## config.mk

```make
export PLATFORM = asap7
export DESIGN_NAME = mac_skew_feeder
export DESIGN_NICKNAME = d
export VERILOG_FILES = /design/src/rtl/mac_skew_feeder.sv
export SDC_FILE = /design/constraint.sdc
export NUM_CORES = 1
export LEC_CHECK = 0
export BUFFER_PORTS_ARGS = -buffer_cell BUFx3_ASAP7_75t_R
export CAP_MARGIN = 20
export CORE_ASPECT_RATIO = 1.5
export CORE_MARGIN = 3
export CORE_UTILIZATION = 45
export CORNER = TC
export DETAILED_ROUTE_END_ITERATION = 10
export PLACE_DENSITY = 0.69
export SLEW_MARGIN = 10
export SYNTH_ARGS = -nofsm -noshare
export SYNTH_HDL_FRONTEND = slang
export SYNTH_SLANG_ARGS = --single-unit
```

## constraint.sdc

```tcl
# times in ps, capacitances in fF
create_clock -name clk -period 300 [get_ports clk]
set_input_delay 15 -clock clk [delete_from_list [all_inputs] [get_ports clk]]
set_output_delay 15 -clock clk [all_outputs]
set_load 3 [all_outputs]
```

## src/rtl/mac_skew_feeder.sv

```systemverilog
// Skewing feeder for the systolic MAC array: each lane k is delayed k cycles, and the job is followed by a zero flush.
// Optional build macro SKEW_FEEDER_BUBBLE_CNT_EN adds o_bubbles, a count of STREAM cycles with s_valid low.
module mac_skew_feeder #(
  parameter int ARR_SIZE      = 4,
  parameter int HORIZONTAL_BW = 16,
  parameter int LEN_W         = 8
) (
  input  logic                              clk,
  input  logic                              rst,
  input  logic                              i_start,
  input  logic [LEN_W-1:0]                  i_len,
  input  logic                              s_valid,
  output logic                              s_ready,
  input  logic [HORIZONTAL_BW*ARR_SIZE-1:0] s_data,
  output logic [HORIZONTAL_BW*ARR_SIZE-1:0] o_data,
  output logic                              o_active,
  output logic                              o_done
`ifdef SKEW_FEEDER_BUBBLE_CNT_EN
  ,
  output logic [LEN_W-1:0]                  o_bubbles
`endif
);

  localparam logic [1:0] IDLE   = 2'd0;
  localparam logic [1:0] STREAM = 2'd1;
  localparam logic [1:0] FLUSH  = 2'd2;
  localparam logic [1:0] DONE   = 2'd3;

  localparam int FCW = (ARR_SIZE > 1) ? $clog2(ARR_SIZE) : 1;
  localparam logic [FCW-1:0] FLUSH_LAST = FCW'((ARR_SIZE > 1) ? ARR_SIZE - 2 : 0);

  logic [1:0]       state_q, state_d;
  logic [LEN_W-1:0] len_q, len_d;
  logic [LEN_W-1:0] cnt_q, cnt_d;
  logic [FCW-1:0]   flush_q, flush_d;
  logic             done_q, done_d;
  logic             hs;

  assign s_ready  = (state_q == STREAM);
  assign o_active = (state_q == STREAM) || (state_q == FLUSH);
  assign o_done   = done_q;
  assign hs       = s_valid && s_ready;

  always_comb begin
    // NOTE: every combinational output gets a default first, so no path through the case leaves a latch.
    state_d = state_q;
    len_d   = len_q;
    cnt_d   = cnt_q;
    flush_d = flush_q;
    done_d  = 1'b0;
    case (state_q)
      IDLE: begin
        if (i_start) begin
          if (i_len != '0) begin
            len_d   = i_len;
            cnt_d   = '0;
            state_d = STREAM;
          end else begin
            done_d = 1'b1;
          end
        end
      end
      STREAM: begin
        if (hs) begin
          cnt_d = cnt_q + 1'b1;
          if (cnt_q == len_q - 1'b1) begin
            flush_d = '0;
            state_d = (ARR_SIZE > 1) ? FLUSH : DONE;
          end
        end
      end
      FLUSH: begin
        flush_d = flush_q + 1'b1;
        if (flush_q == FLUSH_LAST) state_d = DONE;
      end
      DONE: begin
        // The pulse is registered, so it appears on the cycle after the last skewed lane drains.
        done_d  = 1'b1;
        state_d = IDLE;
      end
      default: state_d = IDLE;
    endcase
  end

  always_ff @(posedge clk or negedge rst) begin
    if (!rst) begin
      state_q <= IDLE;
      len_q   <= '0;
      cnt_q   <= '0;
      flush_q <= '0;
      done_q  <= 1'b0;
    end else begin
      // NOTE: sequential state uses non-blocking assignments so every register samples pre-edge values.
      state_q <= state_d;
      len_q   <= len_d;
      cnt_q   <= cnt_d;
      flush_q <= flush_d;
      done_q  <= done_d;
    end
  end

  for (genvar k = 0; k < ARR_SIZE; k++) begin : g_lane
    logic [HORIZONTAL_BW-1:0] chain_q [0:k];

    always_ff @(posedge clk or negedge rst) begin
      if (!rst) begin
        // NOTE: the delay chain is reset, unlike a RAM, because an abort must leave zeros on o_data.
        for (int j = 0; j <= k; j++) chain_q[j] <= '0;
      end else begin
        chain_q[0] <= hs ? s_data[k*HORIZONTAL_BW +: HORIZONTAL_BW] : '0;
        for (int j = 1; j <= k; j++) chain_q[j] <= chain_q[j-1];
      end
    end

    assign o_data[k*HORIZONTAL_BW +: HORIZONTAL_BW] = chain_q[k];
  end

`ifdef SKEW_FEEDER_BUBBLE_CNT_EN
  logic [LEN_W-1:0] bub_q;

  always_ff @(posedge clk or negedge rst) begin
    if (!rst) begin
      bub_q <= '0;
    end else if (state_q == IDLE && i_start) begin
      bub_q <= '0;
    end else if (state_q == STREAM && !s_valid && bub_q != '1) begin
      bub_q <= bub_q + 1'b1;
    end
  end

  assign o_bubbles = bub_q;
`endif

endmodule

```

# Yosys cells after proc, flatten, opt, wreduce, memory -nomap -nowiden
# Index checks and enable logic that the tools add are counted.
[totals]
wordCells = 58
register_bits = 181
in_bits = 76
mem_count = 0
ramBits = 0
latch_bits = 0
mem_bits_ro = 0
[classes]
reduce_logical = 10
n_addsub = 3
shifts = 0
n_bitwise = 0
eq_ne = 10
n_lt_le_gt_ge = 0
mul = 0
div_mod_pow = 0
muxes = 20
[op_table]
columns = ["operator", "n"]
rows = [
  ["two-way mux 16 bit", 4],
  ["two-way mux 8 bit", 3],
  ["one-hot mux 8 bit (2 select lines)", 1],
  ["two-way mux 2 bit", 7],
  ["adder 8 x 1 -> 8 bit, second input constant", 1],
  ["== test 8 bit", 1],
  ["one-hot mux 2 bit (4 select lines)", 1],
  ["nonzero test 8 bit", 1],
  ["subtractor 8 x 1 -> 8 bit, second input constant", 1],
  ["== test 2 bit, second input constant", 3],
  ["!= test 2 x 1 -> 1 bit, second input constant", 3],
  ["AND reduction 3 bit", 2],
  ["AND reduction 5 bit", 1],
  ["!= test 2 bit, second input constant", 2],
  ["one-hot mux 2 bit (2 select lines)", 1],
  ["AND reduction 4 bit", 1],
  ["nonzero test 2 bit", 2],
  ["adder 2 x 1 -> 2 bit, second input constant", 1],
  ["== test 2 x 1 -> 1 bit, second input constant", 1],
  ["logical NOT 2 bit", 1],
  ["two-way mux 1 bit", 2],
  ["one-hot mux 1 bit (2 select lines)", 1],
  ["logical AND 1 bit", 1],
  ["logical OR 1 bit", 1],
]

# Logic depth before layout (Yosys ltp)
# Gate-level depths: netlist (run 1).
[depth]
word_depth = 5
mapped_depth = 7

# Worst setup path after synthesis (run 1)
# Ideal clock, no wire load.
[synth_path]
path_kind = "register -> register"
from = "register len_q[2]"
to = "register state_q[1]"
slack_ps = 30.6
arrival_ps = 250.8
required_ps = 281.4
stages_incl_launch_ff = 6
cell_sequence = "DFFASRHQNx1 > AND5x2 > AND5x1 > OR3x1 > AND5x2 > OR2x6"
[synth_between]
elab_chain_len = 4
[synth_rtl]
columns = ["element", "line", "source"]
rows = [
  ["from (decl)", "33", "logic [LEN_W-1:0] len_q, len_d;"],
  ["from (signal assigned)", "95", "len_q <= len_d;"],
  ["subtractor 8 x 1 -> 8 bit", "66", "if (cnt_q == len_q - 1'b1) begin"],
  ["== test 8 bit", "66", ""],
  ["!= test 2 x 1 -> 1 bit (no source line)", "n/a", ""],
  ["AND reduction 5 bit (no source line)", "n/a", ""],
  ["to (signal assigned)", "94", "state_q <= state_d;"],
  ["to (decl)", "32", "logic [1:0] state_q, state_d;"],
]
# No other way between the ends.
# A chain may end at the register's enable or synchronous reset.

# Final worst setup path (run 1)
[layout_path]
from = "register len_q[1]"
to = "register state_q[1]"
# Same word-level chain as after synthesis.

==> summary.md, run 1 <==
| Metric | Value |
|---|---|
| Critical path depth in cells | `5` |
| Routed Antenna Nets | `0` |
| P_leak | `roughly 98 nW` |
| Grt ovf | `0` |
| Antenna cells | `0` |
| Adder-Cell Fraction of Synth Area | `0%` |
| Fin crit period | `between 200 and 300 ps` |
| Cell Area, Placed | `117.4 µm²` |
| M3 wire length | `1095 µm` |
| CP Class | `register to register` |
| Worst path required time | `between 300 and 400 ps` |
| CP bufs+invs | `0` |
| Hold slack | `12.41 ps` |
| Setup_tns | `0 ps` |
| CP endpoint | `state_q[1]` |
| Vias in the first global route | `5,911` |
| Synth Instances | `around 570` |
| Area growth syn-to-layout | `50.14%` |
| CP arrival | `351 ps` |
| # IOs | `143` |
| Outcome | `completed` |
| CTS Buffer Depth | `2` |
| Final Hold Viols | `0` |
| Total Power | `1.839 mW` |
| Fill count | `approximately 950` |
| Reg-to-Reg Start | `len_q[1]` |
| Layout Skew | `6.152 ps` |
| Fin crit share | `95.09%` |
| Crit-path cells | `AND5x2, AND5x1, OR3x1, AND5x2, OR2x6` |
| DR WL M4 | `220 µm` |
| H-tree depth | `4` |
| Starting Density | `46.22%` |
| R2R setup slack | `15 ps` |
| WL final | `slightly above 2000 µm` |
| Core area | `208.5 µm²` |
| Synth cell types | `28` |
| I/O Buffers | `142` |
| RSZ-0062 raised after global routing | `no` |
| CTS Sinks | `between 150 and 200` |
| CP Max Fanout | `5` |
| Fin util | `between 60 and 70%` |
| Final net count | `1,238` |
| Sequential share of the synthesized area | `71.20%` |
| Xor/xnor share of the synthesized area | `~2.0%` |
| CTS tree | `done` |
| Finished layout cell area | `144.7 µm²` |
| Max incr delay on CP | `80 ps` |
| Max VDD drop | `0.004054 V` |
| Chip Height | `23.92 µm` |
| Pin count of the biggest net entering global routing | `60` |
| Setup Viol. Count Final | `0` |
| First-pass GRT wire length | `just under 3000 µm` |
| Clock latency on the worst-skew pair | `about 86 ps` |
| Post-DP HPWL | `1330 µm` |
| 1st-iter DRT viols | `roughly 120` |
| Simple-Gate Fraction of Synth Area | `about 11%` |
| Synth Area per Inst | `~0.17 µm²` |
| Worst setup SP type | `register` |
| Crit-path slowest cell | `DFFASRHQNx1` |
| Detailed-route vias per instance | `4.908` |
| Maxcap violations | `0` |
| Via Count | `~6,400` |
| Final Max Slew Viols | `0` |
| Synth warnings | `1` |
| Max Clk Rate | `3.505 GHz` |
| FF-to-FF path depth | `5` |
| M2 WL | `578 µm` |
| Critical Path Most Common Cell | `AND5x2` |
| Gr usage total | `5.458%` |
| Fraction of layout cells with a size suffix above 1 | `49.62%` |
| #FFs+latches synth | `181` |
| CP top delay family | `simple AND/OR/NAND/NOR gates` |
| # rows | `65` |
| Setup crit start | `len_q[1]` |
| Die ar. | `roughly 430 µm²` |
| PwrDens | `around 13,000 nW/µm²` |
| GP Congestion | `0.5451` |
| Clock-pin slew of the registers on the worst-case setup and hold paths | `18 ps` |
| CTS Buf Count | `17` |
| Die W | `17.95 µm` |
| Mapped cell area | `96.37 µm²` |
| Drt pass-1 iters | `3` |
| Largest family of logic cells by synthesized area | `buffers and inverters` |
| Routed wire length per instance | `1.569 µm` |
| Relative slew slack | `21.70%` |
| Hold Path Class | `primary input to register` |
| # DRC | `0` |
| Worst r2r dst | `state_q[1]` |
| Clock root cell | `BUFx4` |
| Post-synthesis compound-gate area fraction | `roughly 3.3%` |
| Crit end category | `register` |
| Worst-Margin Slew | `250.6 ps` |
## through the flow
stage,cells,setup slack (ps)
floorplan,748,30.58
global placement,972,25.45
detailed placement,972,21.92
CTS,1208,6.913
global route,1305,9.799
finish,1305,14.72
## worst min-delay path, cell delays in order
cell      delay [ps]
BUFx2             13
BUFx3             17
AND2x2            18
AND5x1            36
AOI211x1          13
## per-layer routing
metal  vias to the layer above  track usage, %  share of wire, %
M7                           -               0                 0
M6                           0               0                 0
M5                           0           3.152               7.5
M4                         102           3.129                11
M3                         310           11.85                53
M2                        3422           8.586                28
M1                        2571               -                 -
## layout make-up
cell class	instances	area, µm²	area share [%]
Sequential cell	181	68.61	47.42
Timing Repair Buffer	455	35.78	24.73
Multi-Input combinational cell	154	15.78	10.90
Tie cell	181	7.917	5.472
Inverter	172	7.552	5.220
Clock buffer	21	3.922	2.711
Tap cell	130	3.791	2.620
Clock inverter	11	1.341	0.9270
## logic make-up (layout without fill, tap and decap cells)
| logic type | Yosys count | count (layout) |
|---|---|---|
| buffers and inverters | 232 | 659 |
| DFF | 181 | 181 |
| and+or+nand+nor | 113 | 113 |
| AOI/OAI and AO/OA | 29 | 29 |
| xor gates and xnor gates | 12 | 12 |
| other | 1 | 181 |
## layout by cell type (no fill, tap or decap), drive strengths merged, types with 3 or more instances in the layout
cell type | Yosys | routed
AND2 | 70 | 70
OAI21 | 6 | 6
XOR2 | 6 | 6
NAND2 | 3 | 3
TIEHI | 1 | 181
AND5 | 5 | 5
AND3 | 9 | 9
OR2 | 4 | 4
XNOR2 | 6 | 6
BUF | 60 | 476
NOR2 | 8 | 8
DFFASRHQN | 181 | 181
OA21 | 4 | 4
AO21 | 13 | 13
OR4 | 6 | 6
INV | 172 | 182
OR3 | 6 | 6
## registers in the layout, summed over array words and instances (netlist names)
| name | cells |
|---|---|
| o_done | 1 |
| state_q | 2 |
| cnt_q | 8 |
| o_data | 48 |
| len_q | 8 |
| g_lane.chain_q | 112 |
| flush_q | 2 |
## power breakdown
group	internal, mW	switching, mW
Clock	0.289	0.271
Sequential	0.682	0.0696
Combinational	0.295	0.231
## timing repair
action | in CTS | in global routing
setup buffers | 0 | 3
endpoints found under the setup margin | 0 | 1
endpoints found under the hold margin | 134 | 75
hold buffers | 204 | 94
resized for setup | 0 | 1
## synthesized netlist by cell type, drive strengths merged
cell | n | area, µm²
OA21 | 4 | 0.4082
BUF | 60 | 4.403
OAI21 | 6 | 0.6998
OR2 | 4 | 0.4374
TIEHI | 1 | 0.04374
XNOR2 | 6 | 0.9623
NOR2 | 8 | 0.6998
AND4 | 1 | 0.1166
DFFASRHQN | 181 | 68.61
AOI211 | 2 | 0.3499
AND5 | 5 | 0.9331
NAND3 | 1 | 0.1604
OR4 | 6 | 0.6124
OR3 | 6 | 0.5249
XOR2 | 6 | 0.9623
NAND2 | 3 | 0.2624
INV | 172 | 7.538
OA211 | 1 | 0.1166
AND3 | 9 | 0.7873
AO21 | 13 | 1.137
AO22 | 1 | 0.1312
AO221 | 1 | 0.1458
AND2 | 70 | 6.124
AOI221 | 1 | 0.2041
## how the worst min path moves through the flow
stage / cells after the start / to / from
6_report: 5 / state_q[0] / s_valid
4_1_cts: 2 / len_q[1] / i_len[1]
3_3_place_gp: 1 / o_data[53] / rst
2_1_floorplan: 0 / cnt_q[0] / rst
5_1_grt: 5 / state_q[0] / s_valid
3_5_place_dp: 2 / g_lane[3].chain_q[50] / s_data[50]
(Power assumes the default switching activity.)
==> run 2, diff against run 1 <==
Settings changed: PLACE_DENSITY 0.69 to 0.72.
Clock period 300 ps to 230 ps, I/O delays scaled along.
==> run 2 against run 1 <==
Against the previous run:
- the run now ends with setup timing unresolved
- die area unchanged
- clock power increased by 31%
- total power increased by 36%
- setup slack got worse by 60 ps
- routed wire length increased by 12%
- core utilization increased by 2.2 points
- final area increased by 3.2%
- cell count increased by 2.8%
- non-clock buffer count increased by 37
- critical path depth increased by 1
- largest power group unchanged
==> summary.md, run 2 (synthesized netlist as in run 1, its figures left out) <==
| Metric | Value |
|---|---|
| Final Hold Viols | `0` |
| CP bufs+invs | `4` |
| Fraction of layout cells with a size suffix above 1 | `51.73%` |
| 1st-iter DRT viols | `115` |
| Clock root cell | `BUFx4` |
| Fill count | `891` |
| H-tree depth | `4` |
| # rows | `65` |
| Hold slack | `6.815 ps` |
| Routed Antenna Nets | `0` |
| P_leak | `~100 nW` |
| CTS Buffer Depth | `2` |
| Grt peak-use layer | `M3` |
| Pin count of the biggest net entering global routing | `49` |
| Worst-Margin Slew | `approximately 220 ps` |
| Final net count | `1,275` |
| First-pass GRT wire length | `3197 µm` |
| Starting Density | `46.22%` |
| CP Class | `register to primary output` |
| Post-DP HPWL | `1394 µm` |
| Area growth syn-to-layout | `54.90%` |
| Max Clk Rate | `3.636 GHz` |
| Worst setup SP type | `register` |
| Final Max Slew Viols | `0` |
| Hold Path Class | `primary input to register` |
| M2 Resource Use GR | `approximately a tenth` |
| Drt pass-1 iters | `4` |
| CP top delay family | `buffers and inverters` |
| Crit-path cells | `BUFx3, INVx2, BUFx3, AND2x4, OR2x2, BUFx6f` |
| Setup_tns | `-1600 ps` |
| Crit-path slowest cell | `DFFASRHQNx1` |
| Critical Path Most Common Cell | `BUFx3` |
| Area occupied by multi-input gates | `16.30 µm²` |
| Via Count | `between 6,000 and 7,000` |
| Chip Height | `23.92 µm` |
| Vias in the first global route | `6,304` |
| RSZ-0062 raised after global routing | `yes` |
| Layout Skew | `around 6.5 ps` |
| Fin crit share | `119.6%` |
| FF/Latch Area | `approximately 69 µm²` |
| CTS tree | `done` |
| GP Congestion | `0.5519` |
| WL final | `~2300 µm` |
| Outcome | `finished with violations` |
| Maxcap violations | `0` |
| Antenna cells | `0` |
| Detailed-route vias per instance | `5.019` |
| Gr usage total | `just over 6%` |
| Max VDD drop | `0.006837 V` |
| Crit end category | `primary output` |
| Clock latency on the worst-skew pair | `87 ps` |
| Max incr delay on CP | `66 ps` |
| Die W | `17.95 µm` |
| CP arrival | `roughly 260 ps` |
| # DRC | `0` |
| Fin util | `between 70% and 80%` |
| CTS Sinks | `181` |
| Top reg by flops | `g_lane.chain_q` |
| Worst path required time | `between 200 and 250 ps` |
| Final worst slack | `-45.05 ps` |
| I/O Buffers | `142` |
| Core area | `208.5 µm²` |
| Grt M4 use | `2.647%` |
| CP Max Fanout | `3` |
| Routed wire length per instance | `1.714 µm` |
| GR Util M3 | `13.79%` |
| Largest register FFs | `112` |
| Fin crit period | `~280 ps` |
| Most frequent cells in the layout | `BUFx2, DFFASRHQNx1, TIEHIx1, BUFx3, INVx1` |
| # IOs | `143` |
| PwrDens | `between 15,000 and 20,000 nW/µm²` |
| Clock-pin slew of the registers on the worst-case setup and hold paths | `18 ps` |
| CTS Buf Count | `17` |
| Relative slew slack | `30.50%` |
| Die ar. | `429.4 µm²` |
| Grt ovf | `0` |
| Failing checks | `setup timing` |
| Setup Viol. Count Final | `86` |
| Commonest non-fill, non-tap cell in the layout | `BUFx2` |
[run 2: cell count changes in the layout (fill, tap and decap cells not counted), sizes merged]
cell | previous run | this run
BUF | 476 | 512
CKINVDC | 1 | 2
[run 2: worst reg2reg max path, stage delays in order, from the launching register on]
cell and delay, ps:
DFFASRHQNx1 70, BUFx3 29, NAND2x2 12, XNOR2x2 29, AO221x1 31, AND5x2 47, OR2x6 25
[run 2: path summary, 6_finish.rpt]
kind                                        from  cells past startpoint  slack (ps)                    end
setup reg to reg                        len_q[1]                      6         -32             state_q[1]
hold / removal                          i_len[2]                      6           7                 o_done
hold reg to reg            g_lane[3].chain_q[56]                      1          41  g_lane[3].chain_q[40]
min in group asynchronous                    rst                      5          22             o_data[24]
setup / recovery                      state_q[0]                      6         -45               o_active
max in group asynchronous                    rst                      6          91  g_lane[1].chain_q[17]
[run 2: report_power, final]
| group | switching [mW] | internal [mW] | total, mW |
|---|---|---|---|
| Sequential | 0.0698 | 0.889 | 0.959 |
| Combinational | 0.355 | 0.457 | 0.812 |
| Clock | 0.357 | 0.379 | 0.736 |
| Total | 0.782 | 1.72 | 2.51 |
[run 2: what timing repair did]
item,in CTS,in global routing
setup endpoints to repair,85,86
gates cloned,3,0
hold buffers,210,86
hold endpoints to repair,240,43
setup buffers,10,1
resized for setup,17,4
pin swaps,15,7
[run 2: cell type report]
| cell class | count | share of cell area, % |
|---|---|---|
| Inverter | 172 | 5.088 |
| Tap cell | 130 | 2.539 |
| Tie cell | 181 | 5.303 |
| Timing Repair Buffer | 492 | 26.52 |
| Multi-Input combinational cell | 154 | 10.92 |
| Clock buffer | 20 | 2.627 |
| Clock inverter | 12 | 1.045 |
| Sequential cell | 181 | 45.96 |
[run 2: stage by stage]
step	instance area, µm²	std cells	power, mW	setup slack (ps)
6_report	149.3	1342	2.507	-45.05
5_1_grt	149.3	1342	2.585	-57.81
4_1_cts	142.7	1255	2.469	-54.52
3_5_place_dp	120.2	1000	1.640	-25.57
3_3_place_gp	120.2	1000	1.630	-23.12
2_1_floorplan	104.5	748	1.418	-31.45
[run 2: metal layers]
layer | vias to the layer above | wire [µm]
M7 | - | 0
M5 | 0 | 184
M6 | 0 | 0
M4 | 118 | 207
M3 | 385 | 1286
M1 | 2645 | -
M2 | 3587 | 621
==> run 3, diff against run 2 <==
Settings changed: CORE_UTILIZATION 45 to 52, CTS_BUF_LIST set to BUFx4_ASAP7_75t_R BUFx8_ASAP7_75t_R, PLACE_DENSITY 0.72 to 0.81.
==> run 3 against run 2 <==
Against the previous run:
- the flow still finishes with violations (setup timing)
- first-iteration DRC count is 40% higher
- clock power is 2.9% higher
- final area is 5.4% higher
- maximum frequency is 1.2% lower
==> summary.md, run 3 (synthesized netlist as in run 1, its figures left out) <==
| Metric | Value |
|---|---|
| Outcome | `finished with violations` |
| Failing checks | `setup timing` |
| Critical Path Most Common Cell | `BUFx6f` |
| CP arrival | `267 ps` |
| H-tree depth | `4` |
| Vias in the first global route | `6,629` |
| Worst path required time | `219 ps` |
| Hold Path Class | `primary input to register` |
| CTS Sinks | `between 150 and 200` |
| Core area | `about 180 µm²` |
| Drt pass-1 iters | `4` |
| Die ar. | `between 300 and 400 µm²` |
| Final Max Slew Viols | `0` |
| Die W | `around 17 µm` |
| Final worst slack | `-48.43 ps` |
| Fin crit period | `278.4 ps` |
| WL final | `3059 µm` |
| Total Power | `2.701 mW` |
| Final Hold Viols | `0` |
| Clock-pin slew of the registers on the worst-case setup and hold paths | `23 ps` |
| Crit end category | `primary output` |
| # rows | `60` |
| Largest register FFs | `approximately 110` |
| Starting Density | `between 50 and 60%` |
| CP top delay family | `buffers and inverters` |
| Antenna cells | `0` |
| Max layer used | `M5` |
| Top reg by flops | `g_lane.chain_q` |
| Pin count of the biggest net entering global routing | `68` |
| # DRC | `0` |
| # IOs | `about 140` |
| DR WL M4 | `335 µm` |
| Via Count | `7,560` |
| PwrDens | `~17,000 nW/µm²` |
| CP Class | `register to primary output` |
| Routed wire length per instance | `approximately 2.3 µm` |
| Routed Antenna Nets | `0` |
| Relative slew slack | `44.94%` |
| CTS Buf Count | `17` |
| CP bufs+invs | `4` |
| Crit-path cells | `BUFx3, INVx2, BUFx6f, AND2x4, OR2x2, BUFx6f` |
| Final net count | `1,288` |
| Fraction of layout cells with a size suffix above 1 | `52.49%` |
| Grt ovf | `0` |
| M2 WL | `around 740 µm` |
| Clock latency on the worst-skew pair | `83 ps` |
| Detailed-route vias per instance | `5.621` |
| Commonest non-fill, non-tap cell in the layout | `BUFx2` |
| Most frequent cells in the layout | `BUFx2, BUFx3, DFFASRHQNx1, TIEHIx1, INVx1` |
| GP Congestion | `0.5170` |
| Area growth syn-to-layout | `63.28%` |
| Fin crit share | `121.1%` |
| Worst slack at placement | `-27.28 ps` |
| Maxcap violations | `0` |
| Clock root cell | `BUFx4` |
| First-pass GRT wire length | `~3400 µm` |
| Crit-path slowest cell | `DFFASRHQNx1` |
| CTS Buffer Depth | `2` |
| Fin util | `87.75%` |
| Hold slack | `1.979 ps` |
| Worst-Margin Slew | `176.2 ps` |
| M3 wire length | `1744 µm` |
| Max Clk Rate | `roughly 3.6 GHz` |
| Worst setup SP type | `register` |
| Cell Area, Placed | `roughly 120 µm²` |
| P_leak | `about 120 nW` |
| Max incr delay on CP | `69 ps` |
| Finished layout cell area | `157.4 µm²` |
| RSZ-0062 raised after global routing | `yes` |
| Post-DP HPWL | `roughly 1400 µm` |
| Gr usage total | `6.965%` |
| Chip Height | `between 20 and 25 µm` |
| Setup Viol. Count Final | `86` |
| 1st-iter DRT viols | `161` |
| Layout Skew | `7.077 ps` |
| CTS tree | `done` |
| CP Max Fanout | `2` |
| Max VDD drop | `0.009705 V` |
| I/O Buffers | `approximately 140` |
-- run 3: cell types whose count changed in the layout (fill, tap and decap cells not counted), sizes merged --
cell,previous run,this run
CKINVDC,2,9
BUF,512,522
INV,182,178
-- run 3: final timing paths --
kind	from	cells after the start	end	slack (ps)
min in group asynchronous	rst	5	g_lane[3].chain_q[44]	3
worst max register to register	len_q[3]	5	state_q[1]	-48
worst min-delay path	i_len[7]	5	len_q[7]	2
worst max-delay path	state_q[0]	6	o_active	-48
worst min register to register	g_lane[3].chain_q[22]	1	o_data[54]	39
max in group asynchronous	rst	6	cnt_q[2]	81
-- run 3: layout make-up --
class                   instances  area, µm²
clock buffers                  17      2.901
clock inverters                15      3.893
fillers                       517      21.97
inverters                     172      7.611
multi-input cells             154      19.60
flip-flops and latches        181      68.61
well taps                     120      3.499
tie cells                     181      7.917
repair buffers                505      43.33
-- run 3: metal layers --
| layer | GRT usage [%] | vias to the layer above |
|---|---|---|
| M1 | - | 2671 |
| M2 | 10.15 | 4039 |
| M3 | 17.02 | 690 |
| M4 | 2.828 | 160 |
| M5 | 3.652 | 0 |
| M6 | 0 | 0 |
| M7 | 0 | - |
-- run 3: metrics by stage --
stage          instances  setup TNS [ps]
6_report            1345           -2219
5_1_grt             1345           -2495
4_1_cts             1240           -1503
3_5_place_dp         988          -542.4
3_3_place_gp         988          -476.4
2_1_floorplan        748          -103.4
-- run 3: tightest hold or removal path, delay by kind of cell --
family	cells	cell delay, ps
AO/OA/AOI/OAI	1	22
buffers and inverters	4	66
-- run 3: power by group --
group | total [mW] | internal (mW) | switching (mW)
Combinational | 0.978 | 0.555 | 0.424
Clock | 0.757 | 0.308 | 0.450
Sequential | 0.966 | 0.886 | 0.0800
Total | 2.70 | 1.75 | 0.953
-- run 3: timing repair --
action	in CTS	in global routing
hold buffers	207	83
hold endpoints to repair	227	44
cloned	1	8
resized for setup	20	86
setup buffers	12	14
pin swaps	15	50
endpoints found under the setup margin	85	86
